==> src/rtl/load_store_unit_if.sv <==
// Data-memory bus between the load/store unit and memory.
// The LSU owns the request side; memory answers with ready and read data.
`timescale 1ns/1ps
interface load_store_unit_if;
  logic        mem_req;
  logic        mem_we;
  logic [31:0] mem_addr;
  logic [31:0] mem_wdata;
  logic [3:0]  mem_wstrb;
  logic        mem_ready;
  logic [31:0] mem_rdata;

  modport master (
    output mem_req, mem_we, mem_addr, mem_wdata, mem_wstrb,
    input  mem_ready, mem_rdata
  );

  modport slave (
    input  mem_req, mem_we, mem_addr, mem_wdata, mem_wstrb,
    output mem_ready, mem_rdata
  );
endinterface

==> src/rtl/load_store_unit.sv <==
// Execute-to-memory stage: turns the ALU result into a data-memory access,
// stalls the core while the access is outstanding, formats store lanes and
// strobes, and returns extended load data. Rejections and timeouts surface
// as flags during the single DONE cycle.
`timescale 1ns/1ps
module load_store_unit #(
  parameter int unsigned TIMEOUT_CYCLES = 16
) (
  input  logic        clk,
  input  logic        rst,
  input  logic        ld_en,
  input  logic        st_en,
  input  logic [2:0]  funct3,
  input  logic [31:0] addr,
  input  logic [31:0] wdata,
  output logic        stall,
  output logic [31:0] rdata,
  output logic        done,
  output logic        misalign,
  output logic        bus_err,
  load_store_unit_if.master bus
);

  typedef enum logic [1:0] {IDLE, REQ, DONE} state_t;

  state_t      state, state_next;
  logic [31:0] timer;
  logic        is_load_q;
  logic [2:0]  funct3_q;
  logic [1:0]  lane_q;
  logic        misalign_q;
  logic        bus_err_q;

  logic        access_req;
  logic        legal_f3;
  logic        aligned;
  logic        access_ok;
  logic        timer_expire;
  logic [31:0] st_data;
  logic [3:0]  st_strb;
  logic [7:0]  byte_sel;
  logic [15:0] half_sel;
  logic [31:0] load_fmt;

  // Decode the instruction in execute: legality, alignment and store lanes
  always_comb begin
    access_req = ld_en | st_en;
    if (ld_en)
      legal_f3 = (funct3 == 3'b000) || (funct3 == 3'b001) || (funct3 == 3'b010) ||
                 (funct3 == 3'b100) || (funct3 == 3'b101);
    else
      legal_f3 = (funct3 == 3'b000) || (funct3 == 3'b001) || (funct3 == 3'b010);
    case (funct3[1:0])
      2'b01:   aligned = (addr[0] == 1'b0);
      2'b10:   aligned = (addr[1:0] == 2'b00);
      default: aligned = 1'b1;
    endcase
    access_ok = legal_f3 && aligned;
    case (funct3[1:0])
      2'b00: begin
        st_data = {4{wdata[7:0]}};
        st_strb = 4'b0001 << addr[1:0];
      end
      2'b01: begin
        st_data = {2{wdata[15:0]}};
        st_strb = addr[1] ? 4'b1100 : 4'b0011;
      end
      default: begin
        st_data = wdata;
        st_strb = 4'b1111;
      end
    endcase
    timer_expire = (TIMEOUT_CYCLES != 0) && (timer == TIMEOUT_CYCLES - 1);
  end

  // Pick the addressed lane out of the returned word and extend it
  always_comb begin
    byte_sel = bus.mem_rdata[{lane_q, 3'b000} +: 8];
    half_sel = lane_q[1] ? bus.mem_rdata[31:16] : bus.mem_rdata[15:0];
    case (funct3_q[1:0])
      2'b00:   load_fmt = funct3_q[2] ? {24'b0, byte_sel} : {{24{byte_sel[7]}}, byte_sel};
      2'b01:   load_fmt = funct3_q[2] ? {16'b0, half_sel} : {{16{half_sel[15]}}, half_sel};
      default: load_fmt = bus.mem_rdata;
    endcase
  end

  // FSM state register
  always_ff @(posedge clk or posedge rst) begin
    if (rst) state <= IDLE;
    else     state <= state_next;
  end

  // FSM next state; ready beats a timer expiring in the same cycle
  always_comb begin
    state_next = state;
    case (state)
      IDLE: if (access_req) state_next = access_ok ? REQ : DONE;
      REQ:  if (bus.mem_ready || timer_expire) state_next = DONE;
      DONE: state_next = IDLE;
      default: state_next = IDLE;
    endcase
  end

  // FSM outputs; the request drops as soon as the state leaves REQ
  always_comb begin
    stall       = ((state == IDLE) && access_req) || (state == REQ);
    done        = (state == DONE);
    misalign    = (state == DONE) && misalign_q;
    bus_err     = (state == DONE) && bus_err_q;
    bus.mem_req = (state == REQ);
  end

  // Latch the bus transaction on accept, count REQ cycles, capture load data
  always_ff @(posedge clk or posedge rst) begin
    if (rst) begin
      timer         <= '0;
      is_load_q     <= 1'b0;
      funct3_q      <= '0;
      lane_q        <= '0;
      misalign_q    <= 1'b0;
      bus_err_q     <= 1'b0;
      rdata         <= '0;
      bus.mem_we    <= 1'b0;
      bus.mem_addr  <= '0;
      bus.mem_wdata <= '0;
      bus.mem_wstrb <= '0;
    end else begin
      case (state)
        IDLE: begin
          if (access_req) begin
            is_load_q  <= ld_en;
            funct3_q   <= funct3;
            lane_q     <= addr[1:0];
            timer      <= '0;
            misalign_q <= !access_ok;
            bus_err_q  <= 1'b0;
            if (access_ok) begin
              bus.mem_addr  <= {addr[31:2], 2'b00};
              bus.mem_we    <= !ld_en;
              bus.mem_wdata <= ld_en ? 32'h0 : st_data;
              bus.mem_wstrb <= ld_en ? 4'b0000 : st_strb;
            end else if (ld_en) begin
              rdata <= '0;
            end
          end
        end
        REQ: begin
          timer <= timer + 32'd1;
          if (bus.mem_ready) begin
            if (is_load_q) rdata <= load_fmt;
          end else if (timer_expire) begin
            bus_err_q <= 1'b1;
            if (is_load_q) rdata <= '0;
          end
        end
        default: ;
      endcase
    end
  end

endmodule

==> src/flat_wrapper.sv <==
// flat-port wrapper written by rule: the top's interface ports become plain ports
module load_store_unit_flat 
#(
  parameter int unsigned TIMEOUT_CYCLES = 16
)
  (clk, rst, ld_en, st_en, funct3, addr, wdata, stall, rdata, done, misalign, bus_err, bus_mem_req, bus_mem_we, bus_mem_addr, bus_mem_wdata, bus_mem_wstrb, bus_mem_ready, bus_mem_rdata);
  load_store_unit_if bus_i ();
  input  logic clk;
  input  logic rst;
  input  logic ld_en;
  input  logic st_en;
  input  logic [2:0] funct3;
  input  logic [31:0] addr;
  input  logic [31:0] wdata;
  output logic stall;
  output logic [31:0] rdata;
  output logic done;
  output logic misalign;
  output logic bus_err;
  output wire logic [$bits(bus_i.mem_req)-1:0] bus_mem_req;
  output wire logic [$bits(bus_i.mem_we)-1:0] bus_mem_we;
  output wire logic [$bits(bus_i.mem_addr)-1:0] bus_mem_addr;
  output wire logic [$bits(bus_i.mem_wdata)-1:0] bus_mem_wdata;
  output wire logic [$bits(bus_i.mem_wstrb)-1:0] bus_mem_wstrb;
  input wire logic [$bits(bus_i.mem_ready)-1:0] bus_mem_ready;
  input wire logic [$bits(bus_i.mem_rdata)-1:0] bus_mem_rdata;
  assign bus_mem_req = bus_i.mem_req;
  assign bus_mem_we = bus_i.mem_we;
  assign bus_mem_addr = bus_i.mem_addr;
  assign bus_mem_wdata = bus_i.mem_wdata;
  assign bus_mem_wstrb = bus_i.mem_wstrb;
  assign bus_i.mem_ready = bus_mem_ready;
  assign bus_i.mem_rdata = bus_mem_rdata;
  load_store_unit #(.TIMEOUT_CYCLES(TIMEOUT_CYCLES)) u_core (.clk(clk), .rst(rst), .ld_en(ld_en), .st_en(st_en), .funct3(funct3), .addr(addr), .wdata(wdata), .stall(stall), .rdata(rdata), .done(done), .misalign(misalign), .bus_err(bus_err), .bus(bus_i));
endmodule
==> config.mk <==
export PLATFORM = ihp-sg13g2
export DESIGN_NAME = load_store_unit_flat
export DESIGN_NICKNAME = d
export VERILOG_FILES = /design/src/rtl/load_store_unit_if.sv /design/src/rtl/load_store_unit.sv /design/src/flat_wrapper.sv
export SDC_FILE = /design/constraint.sdc
export NUM_CORES = 1
export LEC_CHECK = 0
export ABC_CLOCK_PERIOD_IN_PS = 3500
export BUFFER_PORTS_ARGS = -buffer_cell sg13g2_buf_4
export CAP_MARGIN = 0
export CORE_MARGIN = 20
export CORE_UTILIZATION = 45
export DETAILED_ROUTE_END_ITERATION = 7
export MAX_ROUTING_LAYER = Metal4
export PLACE_DENSITY_LB_ADDON = 0.15
export SYNTH_ARGS = -nofsm -noshare
export SYNTH_HDL_FRONTEND = slang
export SYNTH_SLANG_ARGS = --single-unit
==> constraint.sdc <==
create_clock -name clk -period 3.5 [get_ports clk]
set_input_delay 1.05 -clock clk [delete_from_list [all_inputs] [get_ports clk]]
set_output_delay 1.05 -clock clk [all_outputs]
set_load 0.03 [all_outputs]
After elaboration in Yosys (flattened, before gate mapping)
Cells that the tools add are included.
{ "totals": {"inputBits": 104, "ff_bits": 141, "word_cells": 88, "out_inout_bits": 106} }
{ "op_classes": {"mux": 29, "bitwise_logic": 2, "eq_ne": 18, "n_reduce_logical": 24, "shift": 2, "add_sub_neg": 1} }
{ "op_table": {"columns": ["operator", "count"], "rows": [
  ["$mux 32", 11],
  ["$pmux 32 s2", 4],
  ["$add 32x1->32 const B", 1],
  ["$eq 32x4->1 const B", 1],
  ["$shiftx 32x6->8", 1],
  ["$mux 16", 1],
  ["$logic_not 2->1", 4],
  ["$mux 4", 2],
  ["$ne 2x1->1 const B", 4],
  ["$pmux 4 s2", 1],
  ["$eq 2x1->1 const B", 3],
  ["$eq 3x3->1 const B", 2],
  ["$logic_or 1x1->1", 6],
  ["$mux 2", 3],
  ["$ne 2x2->1 const B", 3],
  ["$reduce_and 2->1", 3],
  ["$reduce_and 6->1", 1],
  ["$eq 2x2->1 const B", 2],
  ["$logic_and 1x1->1", 4],
  ["$mux 1", 4],
  ["$pmux 1 s2", 2],
  ["$pmux 2 s2", 1],
  ["$reduce_and 4->1", 1],
  ["$shl 1x2->4 const A", 1],
  ["9 further kinds", 10]
]} }

Depth between registers and ports, before layout
Gate-level depths: netlist (run 1).
{ "logic_depth": {"ltp_word": 10, "ltp_mapped": 9, "ltp_nobuf": 6} }

Least setup slack after synthesis (run 1)
Ideal clock, no wire load.
{ "synth_path": {"path_type": "input to output", "from": "in ld_en", "to": "out stall", "required_time_ns": 2.450, "cell_stages": 4, "path_buffers": 1, "path_slack_ns": 0.957, "t_arrival_ns": 1.493, "cell_sequence": "nor3_2 -> or2_1 -> buf_1 -> inv_1"} }
{ "synth_between": {"elab_chain_cells": 3} }
{ "synth_lines": {"columns": ["element", "line", "source"], "rows": [
  ["start: declaration", "flat_wrapper.sv:10", "input logic ld_en;"],
  ["$or 1x1->1", "load_store_unit.sv:47", "access_req = ld_en | st_en;"],
  ["$logic_and 1x1->1", "load_store_unit.sv:106", "stall = ((state == IDLE) && access_req) || (state == REQ);"],
  ["$logic_or 1x1->1", "load_store_unit.sv:106", null],
  ["end: declaration", "flat_wrapper.sv:15", "output logic stall;"]
]} }
Every way passes these cells.

Final worst setup path (run 1)
Same ends and word-level chain as after synthesis.

==> flow_metrics.env, run 1 <==
export IMPL_run_status="finished with violations"
export IMPL_failing_checks="max-fanout violations"
export IMPL_fillers=1399
export IMPL_synth_seq_cells=141
export IMPL_post_synth_inst_count=750
export IMPL_die_height_um=211
export IMPL_floorplan_initialDensity_pct=46.5
export IMPL_holdCritPathClass="flip-flop to flip-flop"
export IMPL_wl_metal4_um=737
export IMPL_worstPathCellList="buf_4 > nor3_2 > or2_1 > inv_1 > buf_4"
export IMPL_setup_violations_final=0
export IMPL_io_buffer_count=207
export IMPL_crit_path_end_kind="primary output"
export IMPL_post_route_cells_drive_above_1_share_pct=25.4
export IMPL_post_cts_hold_buffer_count=0
export IMPL_sw_frac_of_total_pct=26.9
export IMPL_total_power_mw=7.09
export IMPL_cp_common_cell="buf_4"
export IMPL_place_area_sq_um=16300
export IMPL_i_o_pin_count=210
export IMPL_ff2ff_setup_slack_ns=1.65
export IMPL_setup_total_negative_slack_ns=0
export IMPL_row_count=44
export IMPL_critPathKind="primary input to primary output"
export IMPL_finalWorstSetupSlack_ns=0.820
export IMPL_clk_insertion_delay_late_ns=0.37
export IMPL_switching_power_mw=1.90
export IMPL_post_synth_cell_area_avg_sq_um=17.6
export IMPL_final_util_pct=62.7
export IMPL_power_share_combinational_pct=28.0
export IMPL_routed_wl_metal3_mm=14.9
export IMPL_ctsLongestPathBuffers=3
export IMPL_worstSetupStartpointType="primary input"
export IMPL_detail_route_wirelength_mm=31.6
export IMPL_warnings_from_yosys=1
export IMPL_final_hold_viol_count=0
export IMPL_avgViaCountPerCell=6.13
export IMPL_post_cts_repair_setup_buffers=0
export IMPL_post_place_ws_ns=0.816
export IMPL_grt_start_max_net_pins=17
export IMPL_rsz_0062_raised_after_global_routing="no"
export IMPL_netlist_area_leader_share_pct=52.2
export IMPL_first_global_vias=6855
export IMPL_synth_cell_area_sq_um=13200
export IMPL_whs_ns=0.290
export IMPL_unique_cell_type_count_in_the_yosys_netlist=35
export IMPL_placed_cells_incl_taps=983
export IMPL_clkPwrFrac_pct=27.6
export IMPL_detailedRoute_firstIterationViolations=327
export IMPL_drc_violation_count_after_routing=0
export IMPL_placeableCoreArea_sq_um=28400
export IMPL_worst_ep_required_time_ns=2.45
export IMPL_final_design_area_no_fill_sq_um=17800
export IMPL_postRouteAntennaNets=0
export IMPL_final_max_slew_violation_count=0
export IMPL_place_congestion=0.762
export IMPL_arrival_ns=1.63
export IMPL_instances_no_fill=1045
export IMPL_leakagePower_nw=814
export IMPL_r2r_cell_count=7
export IMPL_maximum_clock_frequency_ghz=0.373
export IMPL_vdd_ir_drop_worst_uv=4680
export IMPL_grt_first_pass_wirelength_mm=47.6
export IMPL_metal2Wirelength_mm=16.0
export IMPL_post_cts_resize_count=0
export IMPL_max_stage_delay_ns=0.19
export IMPL_internal_power_mw=5.18
export IMPL_cts_root_buf="buf_8"
export IMPL_fanout_violations=1
export IMPL_cts_htree_levels=5
export IMPL_clkTransAtPathRegs_ns=0.03
export IMPL_dieWidth_um=211
export IMPL_cts_tree="done"
export IMPL_power_density_nw_per_um2=397
export IMPL_slew_headroom_pct=83.6
export IMPL_most_common_cell_after_layout_fill_and_taps_aside="buf_4"
export IMPL_finalWorstPathRequiredPeriod_ns=2.68
export IMPL_period_utilization_pct=76.6
export IMPL_tritoncts_num_buffers=49
export IMPL_global_route_overflow_total=0
export IMPL_num_nets_final=1138
export IMPL_sequentialPowerShare_pct=44.5
export IMPL_grt_antenna_before_repair=0
export IMPL_cts_sinks=141
export IMPL_dieArea_sq_um=44700
export IMPL_ys_seq_area_share_pct=52.2
export IMPL_insertedDiodeCount=0
export IMPL_yosysTopAreaCell="dfrbpq_1"
export IMPL_drt_pass1_iter_count=4
export IMPL_hpwl_after_dpl_mm=25.7
export IMPL_critical_path_peak_fanout=8
export IMPL_maxCapViolations=0
export IMPL_syn_to_final_growth_pct=34.8
export IMPL_hold_path_cell_count=2
export IMPL_vias=6407
export IMPL_clock_skew_ns=0.00720
export IMPL_critical_path_slowest_cell="or2_1"
export IMPL_ys_top_cells_by_area="dfrbpq_1 52%, a21o_1 6.3%, mux2_1 6.3%, a21oi_1 4.5%, nand2_1 3.1%"
export IMPL_max_slew_worst_pin_slew_ns=0.411
export IMPL_top_signal_layer_used="Metal4"
export IMPL_most_common_layout_cells="207 x buf_4, 141 x dfrbpq_1, 90 x buf_1"
export IMPL_all_layer_gr_usage_pct=12.9
export IMPL_nWellTaps=0
export IMPL_wl_per_cell_um=30.3
[cells by family after synthesis]
| group | Yosys count | synth area share, % |
|---|---|---|
| other | 1 | 0.0549 |
| xor gates and xnor gates | 13 | 1.43 |
| AOI/OAI and AO/OA | 181 | 14.5 |
| and+or+nand+nor | 290 | 20.2 |
| DFF | 141 | 52.2 |
| buffers and inverters | 78 | 5.34 |
| muxes | 46 | 6.31 |
[power groups by stage]
stage	logic (mW)	registers, mW	clock network [mW]
after global routing	2.12	3.20	2.05
after detailed placement	2.00	3.17	0
after floorplan	0.741	3.51	0
after global placement	1.97	3.16	0
final	1.98	3.15	1.96
after CTS	2.00	3.16	1.97
[critical path: cells and delay by family]
| family | cells | cell delay (ns) |
|---|---|---|
| buf+inv | 3 | 0.26 |
| simple gates | 2 | 0.32 |
[cell type report]
class	instances	area [sq um]	share of cell area, %
tie cells	2	14.5	0.0814
multi-input cells	530	5600	31.4
repair buffers	297	3660	20.5
clock inverters	13	70.8	0.397
inverters	13	74.4	0.417
flip-flops and latches	141	6910	38.7
clock buffers	49	1500	8.43
[path summary, 6_finish.rpt]
| check | from | endpoint |
|---|---|---|
| min in group asynchronous | rst | u_core.bus.mem_addr[9] |
| max in group asynchronous | rst | u_core.rdata[2] |
| setup / recovery | ld_en | stall |
| hold reg to reg | u_core.bus.mem_we | u_core.bus.mem_we |
| setup reg to reg | u_core.timer[1] | u_core.timer[13] |
| hold / removal | u_core.bus.mem_we | u_core.bus.mem_we |
[cell usage after synthesis (all sizes together)]
cell / count
a221oi: 1
or2: 5
or4: 4
and2: 13
nand4: 10
nand3: 28
nor4: 11
tielo: 1
a21oi: 66
nor3: 39
o21ai: 37
and4: 9
nand2b: 32
a22oi: 11
mux2: 46
dfrbpq: 141
nor2b: 24
xnor2: 4
buf: 65
and3: 2
nand3b: 15
nor2: 42
nand2: 56
inv: 13
xor2: 9
a21o: 66
[sequential cells by signal (all words and copies together), names as in the netlist]
signal / count
u_core.bus.mem_wdata: 32
u_core.lane_q: 2
u_core.bus.mem_addr: 30
u_core.state: 2
u_core.timer: 32
u_core.funct3_q: 3
u_core.is_load_q: 1
u_core.bus_err_q: 1
u_core.rdata: 32
u_core.bus.mem_we: 1
u_core.misalign_q: 1
u_core.bus.mem_wstrb: 4
[per-layer routing]
| metal | global-route usage, % | vias up |
|---|---|---|
| Metal1 | - | 3317 |
| Metal2 | 22.2 | 2960 |
| Metal3 | 15.7 | 130 |
| Metal4 | 0.0693 | 0 |
| Metal5 | - | - |
Power figures use the tool's default switching activity.
==> inputs of run 2 (changes only) <==
--- a/config.mk
+++ b/config.mk
@@ -5,7 +5,7 @@
 export SDC_FILE = /design/constraint.sdc
 export NUM_CORES = 1
 export LEC_CHECK = 0
-export ABC_CLOCK_PERIOD_IN_PS = 3500
+export ABC_CLOCK_PERIOD_IN_PS = 2750
 export BUFFER_PORTS_ARGS = -buffer_cell sg13g2_buf_4
 export CAP_MARGIN = 0
 export CORE_MARGIN = 20
==> constraint.sdc (replaced) <==
create_clock -name clk -period 2.75 [get_ports clk]
set_input_delay 0.825 -clock clk [delete_from_list [all_inputs] [get_ports clk]]
set_output_delay 0.825 -clock clk [all_outputs]
set_load 0.03 [all_outputs]
==> run 2 against run 1 <==
  * The run still ends with max-fanout violations unresolved
  * Utilization increased by 0.089 points
  * Final cell count increased by 0.29%
  * Non-clock buffer count increased by 3
  * Combinational power increased by 27%
  * Sequential power increased by 28%
  * Register-to-register slack got worse by 0.73 ns
  * Sequential share of layout area decreased by 0.055 points
  * Cell area increased by 0.14%
  * Clock power increased by 27%
  * Routed wire length decreased by 1.3%
  * Clock skew increased by 0.0011 ns
  * Sequential cell count unchanged
  * Largest power group unchanged
  * Highest routed layer unchanged
==> flow_metrics.env, run 2 (synthesis results as in run 1) <==
export IMPL_run_status="finished with violations"
export IMPL_failing_checks="max-fanout violations"
export IMPL_insertedDiodeCount=0
export IMPL_clk_insertion_delay_late_ns=0.37
export IMPL_post_route_cells_drive_above_1_share_pct=25.5
export IMPL_critPathKind="primary input to primary output"
export IMPL_place_congestion=0.759
export IMPL_worstSetupStartpointType="primary input"
export IMPL_cp_depth=5
export IMPL_leakagePower_nw=812
export IMPL_avgViaCountPerCell=6.03
export IMPL_setup_violations_final=0
export IMPL_vdd_ir_drop_worst_uv=5070
export IMPL_fillers=1408
export IMPL_arrival_ns=1.37
export IMPL_cts_root_buf="buf_8"
export IMPL_nWellTaps=0
export IMPL_clkTransAtPathRegs_ns=0.02
export IMPL_maxCapViolations=0
export IMPL_final_max_slew_violation_count=0
export IMPL_tritoncts_num_buffers=49
export IMPL_io_buffer_count=207
export IMPL_all_layer_gr_usage_pct=12.9
export IMPL_rsz_0062_raised_after_global_routing="no"
export IMPL_fanout_violations=1
export IMPL_clock_skew_ns=0.00828
export IMPL_post_cts_resize_count=0
export IMPL_final_util_pct=62.8
export IMPL_most_common_cell_after_layout_fill_and_taps_aside="buf_4"
export IMPL_syn_to_final_growth_pct=35.0
export IMPL_critical_path_peak_fanout=6
export IMPL_hold_path_cell_count=2
export IMPL_i_o_pin_count=210
export IMPL_cp_top_family="simple AND/OR/NAND/NOR gates"
export IMPL_grt_first_pass_wirelength_mm=48.1
export IMPL_detail_route_wirelength_mm=31.2
export IMPL_ctsLongestPathBuffers=3
export IMPL_r2r_cell_count=7
export IMPL_floorplan_initialDensity_pct=46.5
export IMPL_largest_registers="u_core.bus.mem_wdata (32), u_core.rdata (32), u_core.timer (32)"
export IMPL_dieWidth_um=211
export IMPL_vias=6323
export IMPL_post_cts_repair_setup_buffers=0
export IMPL_max_stage_delay_ns=0.19
export IMPL_max_slew_worst_pin_slew_ns=0.455
export IMPL_grt_start_max_net_pins=17
export IMPL_finalWorstPathRequiredPeriod_ns=2.20
export IMPL_critPathBufInv=3
export IMPL_cts_tree="done"
export IMPL_cts_htree_levels=5
export IMPL_slew_headroom_pct=81.9
export IMPL_num_nets_final=1141
export IMPL_setup_total_negative_slack_ns=0
export IMPL_wl_per_cell_um=29.8
export IMPL_placeableCoreArea_sq_um=28400
export IMPL_global_route_overflow_total=0
export IMPL_die_height_um=211
export IMPL_power_density_nw_per_um2=504
export IMPL_row_count=44
export IMPL_first_global_vias=6957
export IMPL_period_utilization_pct=79.9
export IMPL_worst_ep_required_time_ns=1.93
export IMPL_postRouteAntennaNets=0
export IMPL_most_common_layout_cells="207 x buf_4, 141 x dfrbpq_1, 91 x buf_1"
export IMPL_crit_path_end_kind="primary output"
export IMPL_drc_violation_count_after_routing=0
export IMPL_grt_antenna_before_repair=0
export IMPL_final_hold_viol_count=0
export IMPL_cts_sinks=141
export IMPL_detailedRoute_firstIterationViolations=314
export IMPL_drt_pass1_iter_count=4
export IMPL_cp_common_cell="buf_4"
export IMPL_dieArea_sq_um=44700
export IMPL_worstPathCellList="buf_4 > nor3_2 > or2_1 > inv_1 > buf_4"
export IMPL_post_cts_hold_buffer_count=0
export IMPL_critical_path_slowest_cell="or2_1"
export IMPL_maximum_clock_frequency_ghz=0.455
export IMPL_holdCritPathClass="flip-flop to flip-flop"
export IMPL_hpwl_after_dpl_mm=25.5
[run 2: cell count changes in the layout (fill, tap and decap cells not counted), sizes merged]
cell / before / now
buf: 346 / 349
[run 2: where the power goes]
group / internal, mW / switching (mW)
sequential: 3.71 / 0.304
combinational: 1.15 / 1.37
clock: 1.74 / 0.740
total: 6.60 / 2.41
[run 2: layer usage]
layer | vias to the layer above | global-route usage [%] | wire length, um
Metal1 | 3320 | - | -
Metal2 | 2906 | 21.6 | 15800
Metal3 | 97 | 16.1 | 14900
Metal4 | 0 | 0.0891 | 554
Metal5 | - | - | 0
[run 2: final cells by class]
class,count,area (sq um),area share [%]
inverters,13,74.4,0.417
repair buffers,300,3680,20.6
clock buffers,49,1500,8.42
clock inverters,13,70.8,0.396
flip-flops and latches,141,6910,38.7
tie cells,2,14.5,0.0813
multi-input cells,530,5600,31.4
[run 2: per-stage QoR]
stage                     hold slack, ns  area, sq um  power (mW)  instances  setup slack (ns)
after CTS                          0.289        17900        9.06       1048             0.544
final                              0.286        17900        9.01       1048             0.552
after global routing               0.312        17900        9.38       1048             0.511
after detailed placement           0.281        16300        6.57        986             0.433
after global placement             0.278        16300        6.52        986             0.523
after floorplan                    0.269        13200        5.42        751             0.488
[run 2: final timing paths]
| path | startpoint | to | slack [ns] |
|---|---|---|---|
| worst min register to register | u_core.bus.mem_wdata[4] | u_core.bus.mem_wdata[4] | 0.29 |
| worst min-delay path | u_core.bus.mem_wdata[4] | u_core.bus.mem_wdata[4] | 0.29 |
| min in group asynchronous | rst | u_core.bus.mem_addr[7] | 0.74 |
| worst max register to register | u_core.timer[0] | u_core.timer[13] | 0.92 |
| worst max-delay path | ld_en | stall | 0.55 |
| max in group asynchronous | rst | u_core.timer[16] | 1.38 |
[run 2: worst register-to-register path, delay by kind of cell (launching register included)]
| kind | cells | stage delay, ns |
|---|---|---|
| flip-flops | 1 | 0.23 |
| AND/OR/NAND/NOR | 3 | 0.83 |
| AO/OA/AOI/OAI | 2 | 0.25 |
| buffers and inverters | 2 | 0.40 |
==> inputs of run 3 (changes only) <==
--- a/config.mk
+++ b/config.mk
@@ -5,7 +5,7 @@
 export SDC_FILE = /design/constraint.sdc
 export NUM_CORES = 1
 export LEC_CHECK = 0
-export ABC_CLOCK_PERIOD_IN_PS = 2750
+export ABC_CLOCK_PERIOD_IN_PS = 1870
 export BUFFER_PORTS_ARGS = -buffer_cell sg13g2_buf_4
 export CAP_MARGIN = 0
 export CORE_MARGIN = 20
==> constraint.sdc (replaced) <==
create_clock -name clk -period 1.87 [get_ports clk]
set_input_delay 0.561 -clock clk [delete_from_list [all_inputs] [get_ports clk]]
set_output_delay 0.561 -clock clk [all_outputs]
set_load 0.03 [all_outputs]
==> run 3 against run 2 <==
  * The run still ends with max-fanout violations unresolved
  * Clock-buffer cell count stayed put
  * First-iteration DRC count rose by 6.1%
  * Sequential share of layout area fell by 0.45 points
  * Non-clock buffer count rose by 15
  * Utilization rose by 0.74 points
  * Sequential power rose by 47%
  * Clock skew fell by 0.0014 ns
  * Cell area is 1.2% higher
  * Global-route usage decreased by 0.11 points
  * Total power increased by 48%
  * Die area unchanged
  * Via count grew 2.0%
  * Largest cell class unchanged
==> flow_metrics.env, run 3 (synthesis results as in run 1) <==
export IMPL_all_layer_gr_usage_pct=12.8
export IMPL_clk_insertion_delay_late_ns=0.37
export IMPL_vdd_ir_drop_worst_uv=13400
export IMPL_die_height_um=211
export IMPL_detailedRoute_firstIterationViolations=333
export IMPL_io_buffer_count=207
export IMPL_leakagePower_nw=803
export IMPL_setup_total_negative_slack_ns=0
export IMPL_critical_path_reg2reg_startpoint="u_core.timer[0]"
export IMPL_hpwl_after_dpl_mm=25.5
export IMPL_ff2ff_setup_slack_ns=0.36
export IMPL_post_cts_repair_setup_buffers=0
export IMPL_post_route_cells_drive_above_1_share_pct=26.3
export IMPL_clkTransAtPathRegs_ns=0.02
export IMPL_avgViaCountPerCell=6.06
export IMPL_syn_to_final_growth_pct=36.6
export IMPL_setup_violations_final=0
export IMPL_max_slew_worst_pin_slew_ns=0.385
export IMPL_post_cts_hold_buffer_count=0
export IMPL_critical_path_peak_fanout=7
export IMPL_rsz_0062_raised_after_global_routing="no"
export IMPL_grt_antenna_before_repair=0
export IMPL_hold_start="u_core.bus.mem_wdata[0]"
export IMPL_wl_per_cell_um=29.7
export IMPL_most_common_layout_cells="210 x buf_4, 141 x dfrbpq_1, 93 x buf_1"
export IMPL_critPathKind="flip-flop to primary output"
export IMPL_post_cts_resize_count=0
export IMPL_first_global_vias=6833
export IMPL_row_count=44
export IMPL_dieWidth_um=211
export IMPL_cts_root_buf="buf_8"
export IMPL_reg2reg_to="u_core.timer[18]"
export IMPL_detail_route_wirelength_mm=31.5
export IMPL_cts_tree="done"
export IMPL_power_density_nw_per_um2=738
export IMPL_cts_htree_levels=5
export IMPL_place_area_sq_um=16500
export IMPL_drc_violation_count_after_routing=0
export IMPL_maximum_clock_frequency_ghz=0.598
export IMPL_insertedDiodeCount=0
export IMPL_place_congestion=0.775
export IMPL_fanout_violations=1
export IMPL_num_nets_final=1156
export IMPL_cts_sinks=141
export IMPL_floorplan_initialDensity_pct=46.5
export IMPL_worstSetupStartpointType="flip-flop"
export IMPL_ctsLongestPathBuffers=3
export IMPL_tritoncts_num_buffers=49
export IMPL_period_utilization_pct=89.4
export IMPL_maxCapViolations=0
export IMPL_vias=6447
export IMPL_crit_path_end_kind="primary output"
export IMPL_end_point_of_the_most_critical_hold_path="u_core.bus.mem_wdata[0]"
export IMPL_most_common_cell_after_layout_fill_and_taps_aside="buf_4"
export IMPL_holdCritPathClass="flip-flop to flip-flop"
export IMPL_metal2Wirelength_mm=16.5
export IMPL_drt_pass1_iter_count=4
export IMPL_clock_skew_ns=0.00690
export IMPL_nWellTaps=0
export IMPL_r2r_cell_count=7
export IMPL_postRouteAntennaNets=0
export IMPL_global_route_overflow_total=0
export IMPL_grt_first_pass_wirelength_mm=47.3
export IMPL_placeableCoreArea_sq_um=28400
export IMPL_routed_wl_metal3_mm=14.4
export IMPL_final_max_slew_violation_count=0
export IMPL_i_o_pin_count=210
export IMPL_finalWorstPathRequiredPeriod_ns=1.67
export IMPL_arrival_ns=1.11
export IMPL_run_status="finished with violations"
export IMPL_failing_checks="max-fanout violations"
export IMPL_dieArea_sq_um=44700
export IMPL_hold_path_cell_count=2
export IMPL_grt_start_max_net_pins=17
export IMPL_slew_headroom_pct=84.7
export IMPL_wl_metal4_um=692
export IMPL_largest_registers="u_core.bus.mem_wdata (32), u_core.rdata (32), u_core.timer (32)"
export IMPL_final_hold_viol_count=0
export IMPL_final_design_area_no_fill_sq_um=18100
export IMPL_worst_ep_required_time_ns=1.31
## run 3: changes by cell type in the layout (fill, tap and decap cells not counted)
cell and delta:
buf_2 +6, buf_1 +2, inv_2 -1, buf_4 +3
inv_4 +1, buf_8 +4
## run 3: through the flow
step	total power, mW	std cells	setup WS (ns)	util (%)	hold slack [ns]
floorplan	7.96	751	0.305	-	0.269
global route	13.9	1063	0.110	63.6	0.302
CTS	13.4	1063	0.150	63.6	0.290
finish	13.3	1063	0.198	63.6	0.285
detailed placement	9.76	1001	0.152	58.0	0.283
global placement	9.68	1001	0.168	58.0	0.275
## run 3: critical path, cell delays in order, from the launching register on
cell      delay (ns)
dfrbpq_1        0.22
nand2b_1        0.13
inv_2           0.06
buf_1           0.17
buf_4           0.16
## run 3: power breakdown
group | total, mW | switching (mW) | internal, mW
Sequential | 5.90 | 0.444 | 5.46
Clock | 3.63 | 1.08 | 2.55
Combinational | 3.81 | 2.05 | 1.75
## run 3: worst max-delay path by stage
stage	endpoint	startpoint
2_1_floorplan	stall	ld_en
4_1_cts	bus_mem_req	u_core.state[1]
3_3_place_gp	u_core.bus.mem_addr[11]	funct3[0]
6_report	bus_mem_req	u_core.state[1]
3_5_place_dp	u_core.bus.mem_addr[7]	funct3[0]
5_1_grt	bus_mem_req	u_core.state[1]
## run 3: area by class of cell
class,instances,area [sq um]
tie cells,2,14.5
multi-input cells,530,5600
flip-flops and latches,141,6910
fillers,1414,10400
clock buffers,49,1500
repair buffers,315,3890
inverters,13,78.0
clock inverters,13,70.8
## run 3: metal layers
layer | part of all wire (%) | GRT usage, %
Metal2 | 52 | 22.3
Metal3 | 46 | 15.3
Metal4 | 2.2 | 0.0297
Metal5 | 0 | -
